--- src/rtl/carry_cfg_pkg.sv ---
// carry_cfg_pkg: shared constants and types for the carry-chain config controller.
//   SLICE_BITS      : config bits per slice (fixed at 5)
//   *_POS / CYSEL_* : field offsets inside one slice
//   CYSEL_MAX       : highest legal CYMUX0_select code
//   state_e         : controller FSM states
//   ERR_*           : err_code values
package carry_cfg_pkg;

  localparam int SLICE_BITS = 5;
  localparam int BYPASS_POS = 0;
  localparam int SELMUX_POS = 1;
  localparam int CYSEL_LSB  = 2;
  localparam int CYSEL_MSB  = 4;
  localparam int CYSEL_W    = CYSEL_MSB - CYSEL_LSB + 1;

  localparam logic [CYSEL_W-1:0] CYSEL_MAX = 3'd4;

  typedef enum logic [1:0] {
    ST_IDLE   = 2'd0,
    ST_SHIFT  = 2'd1,
    ST_CHECK  = 2'd2,
    ST_COMMIT = 2'd3
  } state_e;

  localparam logic [1:0] ERR_NONE   = 2'b00;
  localparam logic [1:0] ERR_SEL    = 2'b01;
  localparam logic [1:0] ERR_PARITY = 2'b10;

  function automatic logic cysel_legal(input logic [CYSEL_W-1:0] sel);
    return sel <= CYSEL_MAX;
  endfunction

endpackage

--- src/rtl/carry_chain_cfg_ctrl_if.sv ---
// carry_chain_cfg_ctrl_if: serial config stream handshake.
//   cfg_valid : source has a bit this cycle
//   cfg_bit   : serial data
//   cfg_ready : controller accepts a bit this cycle
// master = bit source, slave = controller.
interface carry_chain_cfg_ctrl_if;
  logic cfg_valid;
  logic cfg_bit;
  logic cfg_ready;

  modport master (output cfg_valid, output cfg_bit, input cfg_ready);
  modport slave  (input cfg_valid, input cfg_bit, output cfg_ready);
endinterface

--- src/rtl/carry_cfg_field_check.sv ---
// carry_cfg_field_check: combinational legality check of a staged frame.
//   shadow  : NUM_SLICES*SLICE_BITS data bits, slice k at [k*5 +: 5]
//   illegal : some slice carries a CYMUX0_select code above CYSEL_MAX
module carry_cfg_field_check
  import carry_cfg_pkg::*;
#(
  parameter int NUM_SLICES = 8
) (
  input  logic [NUM_SLICES*SLICE_BITS-1:0] shadow,
  output logic                             illegal
);

  logic [NUM_SLICES-1:0] bad;
  // bypass / carryOut_sel_mux take any value; they are only folded here so
  // the whole shadow vector is consumed.
  logic [NUM_SLICES-1:0] unused_flags;

  for (genvar k = 0; k < NUM_SLICES; k++) begin : g_slice
    assign bad[k] = !cysel_legal(shadow[k*SLICE_BITS+CYSEL_LSB +: CYSEL_W]);
    assign unused_flags[k] = shadow[k*SLICE_BITS+BYPASS_POS] ^
                             shadow[k*SLICE_BITS+SELMUX_POS];
  end

  assign illegal = |bad;

endmodule

--- src/rtl/carry_chain_cfg_ctrl.sv ---
// carry_chain_cfg_ctrl: serial configuration controller for one column of
// fast-carry-chain slices. Bits are staged in a shadow register, checked,
// then committed to cfg_bus in a single edge.
//   clk, reset : clock, synchronous active-high reset
//   start      : opens a frame (IDLE only)
//   abort      : drops the frame in SHIFT/CHECK
//   cfg        : serial stream handshake (slave side)
//   cfg_bus    : active configuration, slice k at [k*5 +: 5]
//   busy       : FSM not in IDLE
//   cfg_done   : pulse, new cfg_bus visible
//   cfg_err    : pulse, frame rejected; err_code holds reason until next start
// Optional: define CARRY_CFG_PARITY_EN for a trailing even-parity bit.
module carry_chain_cfg_ctrl
  import carry_cfg_pkg::*;
#(
  parameter int NUM_SLICES = 8
) (
  input  logic                             clk,
  input  logic                             reset,
  input  logic                             start,
  input  logic                             abort,
  carry_chain_cfg_ctrl_if.slave            cfg,
  output logic [NUM_SLICES*SLICE_BITS-1:0] cfg_bus,
  output logic                             busy,
  output logic                             cfg_done,
  output logic                             cfg_err,
  output logic [1:0]                       err_code
);

  localparam int DATA_LEN = NUM_SLICES * SLICE_BITS;
`ifdef CARRY_CFG_PARITY_EN
  localparam int FRAME_LEN = DATA_LEN + 1;
`else
  localparam int FRAME_LEN = DATA_LEN;
`endif
  localparam int CNT_W = $clog2(FRAME_LEN + 1);
  localparam logic [CNT_W-1:0] CNT_LAST = CNT_W'(FRAME_LEN - 1);
  localparam logic [CNT_W-1:0] CNT_MAX  = CNT_W'(FRAME_LEN);

  state_e               state;
  logic [CNT_W-1:0]     cnt;
  logic [FRAME_LEN-1:0] shadow;
  logic                 ready_q;
  logic                 illegal;
  logic                 parity_bad;

  carry_cfg_field_check #(.NUM_SLICES(NUM_SLICES)) u_check (
    .shadow  (shadow[DATA_LEN-1:0]),
    .illegal (illegal)
  );

`ifdef CARRY_CFG_PARITY_EN
  assign parity_bad = ^shadow;
`else
  assign parity_bad = 1'b0;
`endif

  assign cfg.cfg_ready = ready_q;

  always_ff @(posedge clk) begin
    if (reset) begin
      state    <= ST_IDLE;
      cnt      <= '0;
      shadow   <= '0;
      ready_q  <= 1'b0;
      busy     <= 1'b0;
      cfg_done <= 1'b0;
      cfg_err  <= 1'b0;
      err_code <= ERR_NONE;
      cfg_bus  <= '0;
    end else begin
      cfg_done <= 1'b0;
      cfg_err  <= 1'b0;
      case (state)
        ST_IDLE: begin
          cnt    <= '0;
          shadow <= '0;
          if (start) begin
            state    <= ST_SHIFT;
            ready_q  <= 1'b1;
            busy     <= 1'b1;
            err_code <= ERR_NONE;
          end
        end
        ST_SHIFT: begin
          if (abort) begin
            state   <= ST_IDLE;
            ready_q <= 1'b0;
            busy    <= 1'b0;
          end else if (cfg.cfg_valid && ready_q) begin
            // Right shift: after FRAME_LEN bits the first bit sits at bit0.
            shadow <= {cfg.cfg_bit, shadow[FRAME_LEN-1:1]};
            if (cnt != CNT_MAX) cnt <= cnt + 1'b1;
            if (cnt == CNT_LAST) begin
              state   <= ST_CHECK;
              ready_q <= 1'b0;
            end
          end
        end
        ST_CHECK: begin
          if (abort) begin
            state <= ST_IDLE;
            busy  <= 1'b0;
          end else if (illegal || parity_bad) begin
            state    <= ST_IDLE;
            busy     <= 1'b0;
            cfg_err  <= 1'b1;
            err_code <= illegal ? ERR_SEL : ERR_PARITY;
          end else begin
            state <= ST_COMMIT;
          end
        end
        ST_COMMIT: begin
          // abort is deliberately not looked at: the commit always lands.
          cfg_bus  <= shadow[DATA_LEN-1:0];
          cfg_done <= 1'b1;
          state    <= ST_IDLE;
          busy     <= 1'b0;
        end
        default: begin
          state   <= ST_IDLE;
          ready_q <= 1'b0;
          busy    <= 1'b0;
        end
      endcase
    end
  end

endmodule
--- src/flat_wrapper.sv ---
// flat-port wrapper written by rule: the top's interface ports become plain ports
module carry_chain_cfg_ctrl_flat import carry_cfg_pkg::*;
#(
  parameter int NUM_SLICES = 8
)
  (clk, reset, start, abort, cfg_bus, busy, cfg_done, cfg_err, err_code, cfg_cfg_valid, cfg_cfg_bit, cfg_cfg_ready);
  carry_chain_cfg_ctrl_if cfg_i ();
  input  logic clk;
  input  logic reset;
  input  logic start;
  input  logic abort;
  output logic [NUM_SLICES*SLICE_BITS-1:0] cfg_bus;
  output logic busy;
  output logic cfg_done;
  output logic cfg_err;
  output logic [1:0] err_code;
  input wire logic [$bits(cfg_i.cfg_valid)-1:0] cfg_cfg_valid;
  input wire logic [$bits(cfg_i.cfg_bit)-1:0] cfg_cfg_bit;
  output wire logic [$bits(cfg_i.cfg_ready)-1:0] cfg_cfg_ready;
  assign cfg_i.cfg_valid = cfg_cfg_valid;
  assign cfg_i.cfg_bit = cfg_cfg_bit;
  assign cfg_cfg_ready = cfg_i.cfg_ready;
  carry_chain_cfg_ctrl #(.NUM_SLICES(NUM_SLICES)) u_core (.clk(clk), .reset(reset), .start(start), .abort(abort), .cfg(cfg_i), .cfg_bus(cfg_bus), .busy(busy), .cfg_done(cfg_done), .cfg_err(cfg_err), .err_code(err_code));
endmodule
--- config.mk ---
export PLATFORM = asap7
export DESIGN_NAME = carry_chain_cfg_ctrl_flat
export DESIGN_NICKNAME = d
export VERILOG_FILES = /design/src/rtl/carry_cfg_pkg.sv /design/src/rtl/carry_chain_cfg_ctrl_if.sv /design/src/rtl/carry_cfg_field_check.sv /design/src/rtl/carry_chain_cfg_ctrl.sv /design/src/flat_wrapper.sv
export SDC_FILE = /design/constraint.sdc
export NUM_CORES = 1
export LEC_CHECK = 0
export BUFFER_PORTS_ARGS = -buffer_cell BUFx2_ASAP7_75t_R
export CAP_MARGIN = 25
export CORE_MARGIN = 1.2
export CORE_UTILIZATION = 55
export CORNER = BC
export CTS_CLUSTER_SIZE = 30
export DETAILED_ROUTE_END_ITERATION = 16
export PLACE_DENSITY_LB_ADDON = 0.12
export SYNTH_ARGS = -nofsm -noshare
export SYNTH_HDL_FRONTEND = slang
export SYNTH_SLANG_ARGS = --single-unit
export TNS_END_PERCENT = 50
--- constraint.sdc ---
# times in ps, capacitances in fF
create_clock -name clk -period 287 [get_ports clk]
set_clock_uncertainty 15 [all_clocks]
set_input_delay 14.35 -clock clk [delete_from_list [all_inputs] [get_ports clk]]
set_output_delay 14.35 -clock clk [all_outputs]
set_load 3 [all_outputs]
# Word-level counts from Yosys, hierarchy flattened
# Cells that the tools add are included.
# op_classes
add_sub_neg,1
magnitude_cmp,8
n_eq_ne,15
n_mux,29
bitwise_logic,1
reduce_logical,20
# ops
op,n
40-bit two-way mux,2
40-bit case mux with 2 select lines,1
3-bit <= comparator (second input constant),8
2-bit two-way mux,9
6-bit two-way mux,3
6-bit case mux with 2 select lines,1
4-bit AND reduction,3
1-bit two-way mux,9
3-bit by 2-bit != test with 1-bit output (second input constant),3
3-bit AND reduction,3
1-bit zero test,8
2-bit != test (second input constant),4
2-bit case mux with 4 select lines,1
8-bit OR reduction,1
6-bit by 1-bit adder with 6-bit output (second input constant),1
6-bit == test (second input constant),1
2-bit by 1-bit != test with 1-bit output (second input constant),3
6-bit != test (second input constant),1
2-bit == test (second input constant),2
1-bit case mux with 4 select lines,1
2-bit case mux with 2 select lines,1
2-bit nonzero test,2
3-bit OR reduction,1
2-bit by 1-bit == test with 1-bit output (second input constant),1
4 further kinds,4
# totals
ff_bits,94
in_bits,6
output_inout_bits,46

# Logic depth before layout (Yosys ltp)
# Gate-level depths: netlist (run 1).
# logic_depth
word_depth,6
mapped_depth,7
ltp_nobuf,5

# Hierarchy
# Synthesis (run 1) repeated with hierarchy kept, for this count alone.
# unflattened
cells_unflattened,438
hier_area_um2,60.420
# modules_own_cells
module,n_inst,cells_per_inst,area_each_um2
carry_chain_cfg_ctrl,1,428,59.384
carry_cfg_field_check,1,10,1.035

# Worst setup path before layout (run 1)
# No wires, ideal clock.
# synth_path
path_type,register to register
startpoint,register u_core.state[0]
endpoint,register u_core.shadow[13]
setup_time_ps,15.0
t_arrival_ps,159.3
required_ps,257.0
setup_slack_ps,97.7
stages_incl_launch_ff,7
path_buffers,1
period_less_slack_ps,189.3
path_cell_list,DFFHQNx1 > INVx2 > OA31x2 > NOR2x2 > BUFx3 > OAI22x1 > AND2x2
# synth_via
elab_chain_len,3
# synth_rtl
element,line,text
"start, declared",carry_chain_cfg_ctrl.sv:40,state_e state;
"start signal, assigned",carry_chain_cfg_ctrl.sv:62,state <= ST_IDLE;
"start signal, assigned",carry_chain_cfg_ctrl.sv:79,state <= ST_SHIFT;
"start signal, assigned",carry_chain_cfg_ctrl.sv:87,state <= ST_IDLE;
2-bit by 1-bit == test with 1-bit output / 2-bit zero test (equally long branches),carry_chain_cfg_ctrl.sv:74,case (state)
"2-bit by 1-bit != test with 1-bit output (no line), or another cell as far along",-,
3-bit AND reduction (no line),-,
"end signal, assigned",carry_chain_cfg_ctrl.sv:92,"shadow <= {cfg.cfg_bit, shadow[FRAME_LEN-1:1]};"
"end, declared",carry_chain_cfg_ctrl.sv:42,logic [FRAME_LEN-1:0] shadow;
# Several ways; a longest one is shown, not always the timed one.
# A chain may end at the register's enable or synchronous reset.

# Worst setup path in the final report (run 1)
# layout_path
startpoint,register u_core.state[0]
endpoint,register u_core.shadow[14]
# The elaborated chain is that of the path after synthesis.

==> results of run 1 <==
-- metal layers --
| metal | share of wire | vias to the layer above | wire (µm) | GRT usage |
|---|---|---|---|---|
| M7 | 0 | - | 0 | 0 |
| M6 | 0 | 0 | 0 | 0 |
| M5 | 0.044 | 0 | 37 | 0.03198 |
| M4 | 0.070 | 39 | 59 | 0.02346 |
| M3 | 0.46 | 118 | 390 | 0.1342 |
| M2 | 0.42 | 1873 | 353 | 0.1560 |
| M1 | - | 1432 | - | - |
-- stage by stage --
step	util	instance area, µm²	cells
4_1_cts	0.6470	62.83	528
2_1_floorplan	-	55.67	396
6_report	0.6470	62.83	528
3_5_place_dp	0.6158	59.79	497
3_3_place_gp	0.6158	59.79	497
5_1_grt	0.6470	62.83	528
-- worst reg2reg max path, stage by stage (launching register included) --
cell	delay, ps
DFFHQNx1	61
INVx2	17
OA31x2	30
NOR2x2	27
BUFx6f	31
OAI22x1	26
AND2x2	19
-- state kept, by name, indices dropped and copies added (netlist names) --
signal                flops
u_core.busy               1
u_core.cfg.cfg_ready      1
u_core.cfg_bus           40
u_core.cfg_done           1
u_core.cfg_err            1
u_core.cnt                6
u_core.err_code           1
u_core.shadow            40
u_core.state              2
-- logic make-up after synthesis --
logic type / share of synthesized area
DFF: 0.4872
other: 0.0007858
buffers and inverters: 0.09167
AOI/OAI and AO/OA: 0.2310
and+or+nand+nor: 0.1833
xor gates and xnor gates: 0.006024
-- cell usage in the layout (no fill, tap or decap), types with 3 or more instances in the layout --
| cell | n |
|---|---|
| DFFHQNx1 | 93 |
| BUFx2 | 77 |
| INVx1 | 55 |
| AND2x2 | 44 |
| NAND2x1 | 43 |
| OA211x2 | 42 |
| OAI22x1 | 40 |
| AO21x1 | 10 |
| OR3x1 | 7 |
| AND3x1 | 5 |
| BUFx3 | 5 |
| OR5x1 | 3 |
| OA21x2 | 3 |
| NOR2x1 | 3 |
| BUFx6f | 3 |
-- cell type report --
type / instances / area share
well taps: 72 / 0.03342
tie cells: 1 / 0.0006962
repair buffers: 73 / 0.08935
clock buffers: 15 / 0.02971
clock inverters: 1 / 0.001160
flip-flops and latches: 93 / 0.4317
inverters: 57 / 0.04061
multi-input cells: 216 / 0.3734
-- power by group through the flow --
stage	sequential [µW]	clock, µW	combinational (µW)
final	498	321	66.6
after global routing	498	340	70.0
after CTS	498	326	67.2
after detailed placement	517	0	63.0
after global placement	517	0	62.8
after floorplan	516	0	56.0
-- path summary, 6_finish.rpt --
path / slack (ps) / cells after the start / endpoint
worst max-delay path: 54 / 6 / u_core.shadow[14]
worst min-delay path: 6 / 6 / u_core.cfg_err
worst max register to register: 54 / 6 / u_core.shadow[14]
worst min register to register: 26 / 1 / u_core.busy
==> results.json, run 1 <==
{
  "die_w_um": 12.46,
  "drc": 0,
  "yosysWarnings": 1,
  "final_antenna_net_count": 0,
  "antenna_cells": 0,
  "die_area_um2": 155.3,
  "htreeDepth": 3,
  "startpoint": "u_core.state[0]",
  "slowest_stage": "DFFHQNx1",
  "path_clk_slew_ps": 31,
  "drt_first_iter_violations": 106,
  "p_int_uw": 674.7,
  "synth.distinct_cells": 30,
  "outcome": "completed",
  "ys.flop_type": "DFFHQNx1",
  "fillCellCount": 520,
  "max_freq_mhz": 4298,
  "core_area_um2": 97.10,
  "num-nets-final": 457,
  "synth.most_common_cell": "DFFHQNx1",
  "whs_ps": 6.285,
  "powerDensity_nw_per_um2": 14090,
  "fp-row-count": 36,
  "worstPathMaxFanout": 19,
  "start_kind": "flop",
  "avgSynthCellArea_um2": 0.1406,
  "grt-ovfl-total": 0,
  "critPathBufInv": 2,
  "num_io_pins": 52,
  "rsz0062_at_grt": "no",
  "finalSetupViolCount": 0,
  "path_delay_family": "flip-flops",
  "synth-async-reset-ratio": 0,
  "synth_area_um2": 55.67,
  "maxSlewHeadroom": 0.6387,
  "grtUsageTotal": 0.07025,
  "p_clk_frac": 0.363,
  "cp_cell_sequence": "INVx2 -> OA31x2 -> NOR2x2 -> BUFx6f -> OAI22x1 -> AND2x2",
  "hold_path_class": "in2reg",
  "netlist.area_leader.share": 0.4872,
  "grt_pass1_vias": 3279,
  "post-cts-setup-buffers": 0,
  "synth_area_leaders": "DFFHQNx1, OAI22x1, OA211x2, AND2x2, NAND2x1",
  "dr_total_vias": 3462,
  "switching_share": 0.2376,
  "leakage_uw": 0.04026,
  "p_seq_frac": 0.562,
  "synth_fp_nets": 402,
  "seq_area_um2": 27.12,
  "numCtsBuffers": 9,
  "hp-start": "abort",
  "cts.sinks": 93,
  "comb_power_share": 0.075,
  "endpoint_kind": "flop",
  "synth_common_cells": "DFFHQNx1, INVx1, AND2x2",
  "p_sw_uw": 210.3,
  "tritoncts": "done",
  "ir_worst_vdd_v": 0.006456,
  "grt_pass1_wl_mm": 1.427,
  "max-cap-violations": 0,
  "clk_latency_ps": 49,
  "hold_buffers": 15,
  "area_growth_pct": 12.86,
  "totalWireLength_um": 840,
  "critical-path-max-stage-delay_ps": 61,
  "start_util": 0.5733,
  "yosys.area.top_type": "DFFHQNx1",
  "place_ws_ps": 58.36,
  "cts_resized": 0,
  "io_buffers": 50,
  "r2r_start": "u_core.state[0]",
  "finalHoldViolations": 0,
  "cts_max_path_buffers": 2,
  "multi_input_area_um2": 23.46,
  "drt-wirelength-per-cell_um": 1.591,
  "die_h_um": 12.46,
  "detailed_place_hpwl_um": 584.6,
  "vias_per_cell": 6.557,
  "required_ps": 313,
  "power_uw": 885.1,
  "synth-seq-cells": 93,
  "worst_pin_slew_ps": 115.6,
  "slew_viol_final": 0,
  "yosysSeqAreaShare": 0.4872,
  "cts_root_buffer": "BUFx2",
  "worst_slack_ps": 54.34,
  "setup_tns_ps": 0,
  "grt_max_degree": 52,
  "gp_congestion": 0.5107,
  "synth_cells": 396,
  "fin_crit_ps": 232.7,
  "critPathKind": "reg2reg",
  "cp_data_arrival_time_ps": 258,
  "drive_above_1_share": 0.4035,
  "dr.pass1.iters": 4,
  "finalCritPeriodShare": 0.8107
}
(Power assumes the default switching activity.)
==> inputs of run 2 (changes only) <==
- CORE_UTILIZATION: 55 -> 52
- clock period: 287 -> 200 ps (I/O delays scaled with it)
==> run 2 against run 1 <==
Via count increased by 4.1%. Cell count increased by 6.6%. Largest cell class unchanged. Setup slack got worse by 47 ps. Sequential cell count unchanged. Critical path depth unchanged. Utilization decreased by 0.28 points. Largest power group unchanged. Register-to-register slack got worse by 47 ps. Critical path type unchanged. Cell area increased by 5.1%.
==> results.json, run 2 (synthesis gave the netlist of run 1 again) <==
{
  "gp_congestion": 0.5317,
  "hold_path_depth": 7,
  "cp_data_arrival_time_ps": 219,
  "final_cells": 563,
  "dr_total_vias": 3604,
  "drc": 0,
  "die_area_um2": 162.5,
  "grt_max_degree": 66,
  "finalCritPeriodShare": 0.9652,
  "max-cap-violations": 0,
  "fillCellCount": 551,
  "vias_per_cell": 6.401,
  "core_area_um2": 102.5,
  "final_cell_mix": "DFFHQNx1, BUFx2, INVx1",
  "reg2regPathDepth": 6,
  "cts_root_buffer": "BUFx2",
  "hold_path_class": "in2reg",
  "totalWireLength_um": 875,
  "rsz0062_at_grt": "no",
  "fp-row-count": 37,
  "io_buffers": 50,
  "num-nets-final": 490,
  "grt_pass1_wl_mm": 1.488,
  "final_antenna_net_count": 0,
  "htreeDepth": 3,
  "ir_worst_vdd_v": 0.006039,
  "drive_above_1_share": 0.4458,
  "cts.sinks": 93,
  "die_w_um": 12.75,
  "finalSetupViolCount": 0,
  "area_growth_pct": 18.62,
  "finalHoldViolations": 0,
  "outcome": "completed",
  "clk_latency_ps": 49,
  "leakage_uw": 0.04556,
  "top_regs": "u_core.cfg_bus x40, u_core.shadow x40, u_core.cnt x6",
  "drt-wirelength-per-cell_um": 1.554,
  "cts_max_path_buffers": 2,
  "path_clk_slew_ps": 32,
  "m4_length_um": 56,
  "post-cts-setup-buffers": 0,
  "worstPathMaxFanout": 16,
  "multi_input_area_um2": 23.46,
  "setup_tns_ps": 0,
  "grt_pass1_vias": 3363,
  "start_kind": "flop",
  "powerDensity_nw_per_um2": 19220,
  "antenna_cells": 0,
  "dr.pass1.iters": 4,
  "die_h_um": 12.75,
  "num_io_pins": 52,
  "required_ps": 226,
  "final_common_cell": "DFFHQNx1",
  "fin_crit_ps": 193.0,
  "max_freq_mhz": 5180,
  "dp.cells": 532,
  "dr_wl_m3_um": 414,
  "drt_first_iter_violations": 96,
  "grt-ovfl-total": 0,
  "endpoint_kind": "flop",
  "start_util": 0.5431,
  "critPathKind": "reg2reg",
  "worst_pin_slew_ps": 71.59,
  "grtUsageTotal": 0.06847,
  "numCtsBuffers": 9,
  "slew_viol_final": 0,
  "detailed_place_hpwl_um": 619.4,
  "seq_area_um2": 27.13,
  "maxSlewHeadroom": 0.7763,
  "wl_m2_um": 371,
  "tritoncts": "done"
}
-- run 2: cell count changes in the layout (fill, tap and decap cells not counted), sizes merged --
cell,change
BUF,+33
-- run 2: final cells by class --
class                   count  share of cell area
tie cells                   1           0.0006624
clock buffers              15             0.02760
well taps                  74             0.03268
inverters                  57             0.03864
repair buffers            106              0.1331
flip-flops and latches     93              0.4109
multi-input cells         216              0.3553
clock inverters             1            0.001104
-- run 2: where the power goes --
part	switching (µW)	internal [µW]	total [µW]	leakage, µW
Sequential	4.61	708	713	0.0154
Combinational	65.9	37.3	103	0.0287
Clock	231	222	453	0.00153
Total	302	967	1270	0.0456
-- run 2: per-stage QoR --
stage               power (µW)  hold slack, ps  cell area, µm²    util  setup WS, ps
floorplan                820.6           8.130           55.67       -         10.67
global placement         837.5           12.84           63.03  0.6149         9.910
detailed placement       838.3           11.95           63.03  0.6149         7.660
CTS                       1276           1.485           66.02  0.6441         8.212
global route              1300          0.9058           66.03  0.6442         1.199
finish                    1269           2.919           66.03  0.6442         6.962
-- run 2: what timing repair did --
item / 4_1_cts / 5_1_grt
gates resized for setup: 0 / 1
hold endpoints to repair: 10 / 0
setup endpoints to repair: 0 / 2
hold buffers: 15 / 0
-- run 2: worst paths after layout --
path,slack (ps),startpoint,to
max,7,u_core.state[0],u_core.shadow[9]
min,3,cfg_cfg_bit,u_core.shadow[39]
max reg2reg,7,u_core.state[0],u_core.shadow[9]
min reg2reg,27,u_core.busy,u_core.busy
-- run 2: worst max-delay path, stage by stage (launching register included) --
cell and delay, ps:
DFFHQNx2 55, INVx2 14, OA31x2 29, NOR2x2 12, BUFx6f 20, OAI22x1 13
AND2x2 17
-- run 2: layer usage --
layer | vias to the layer above | track usage | part of all wire
M7 | - | 0 | 0
M6 | 0 | 0 | 0
M5 | 0 | 0.02365 | 0.037
M4 | 43 | 0.02322 | 0.064
M3 | 151 | 0.1308 | 0.47
M2 | 1911 | 0.1583 | 0.42
M1 | 1499 | - | -
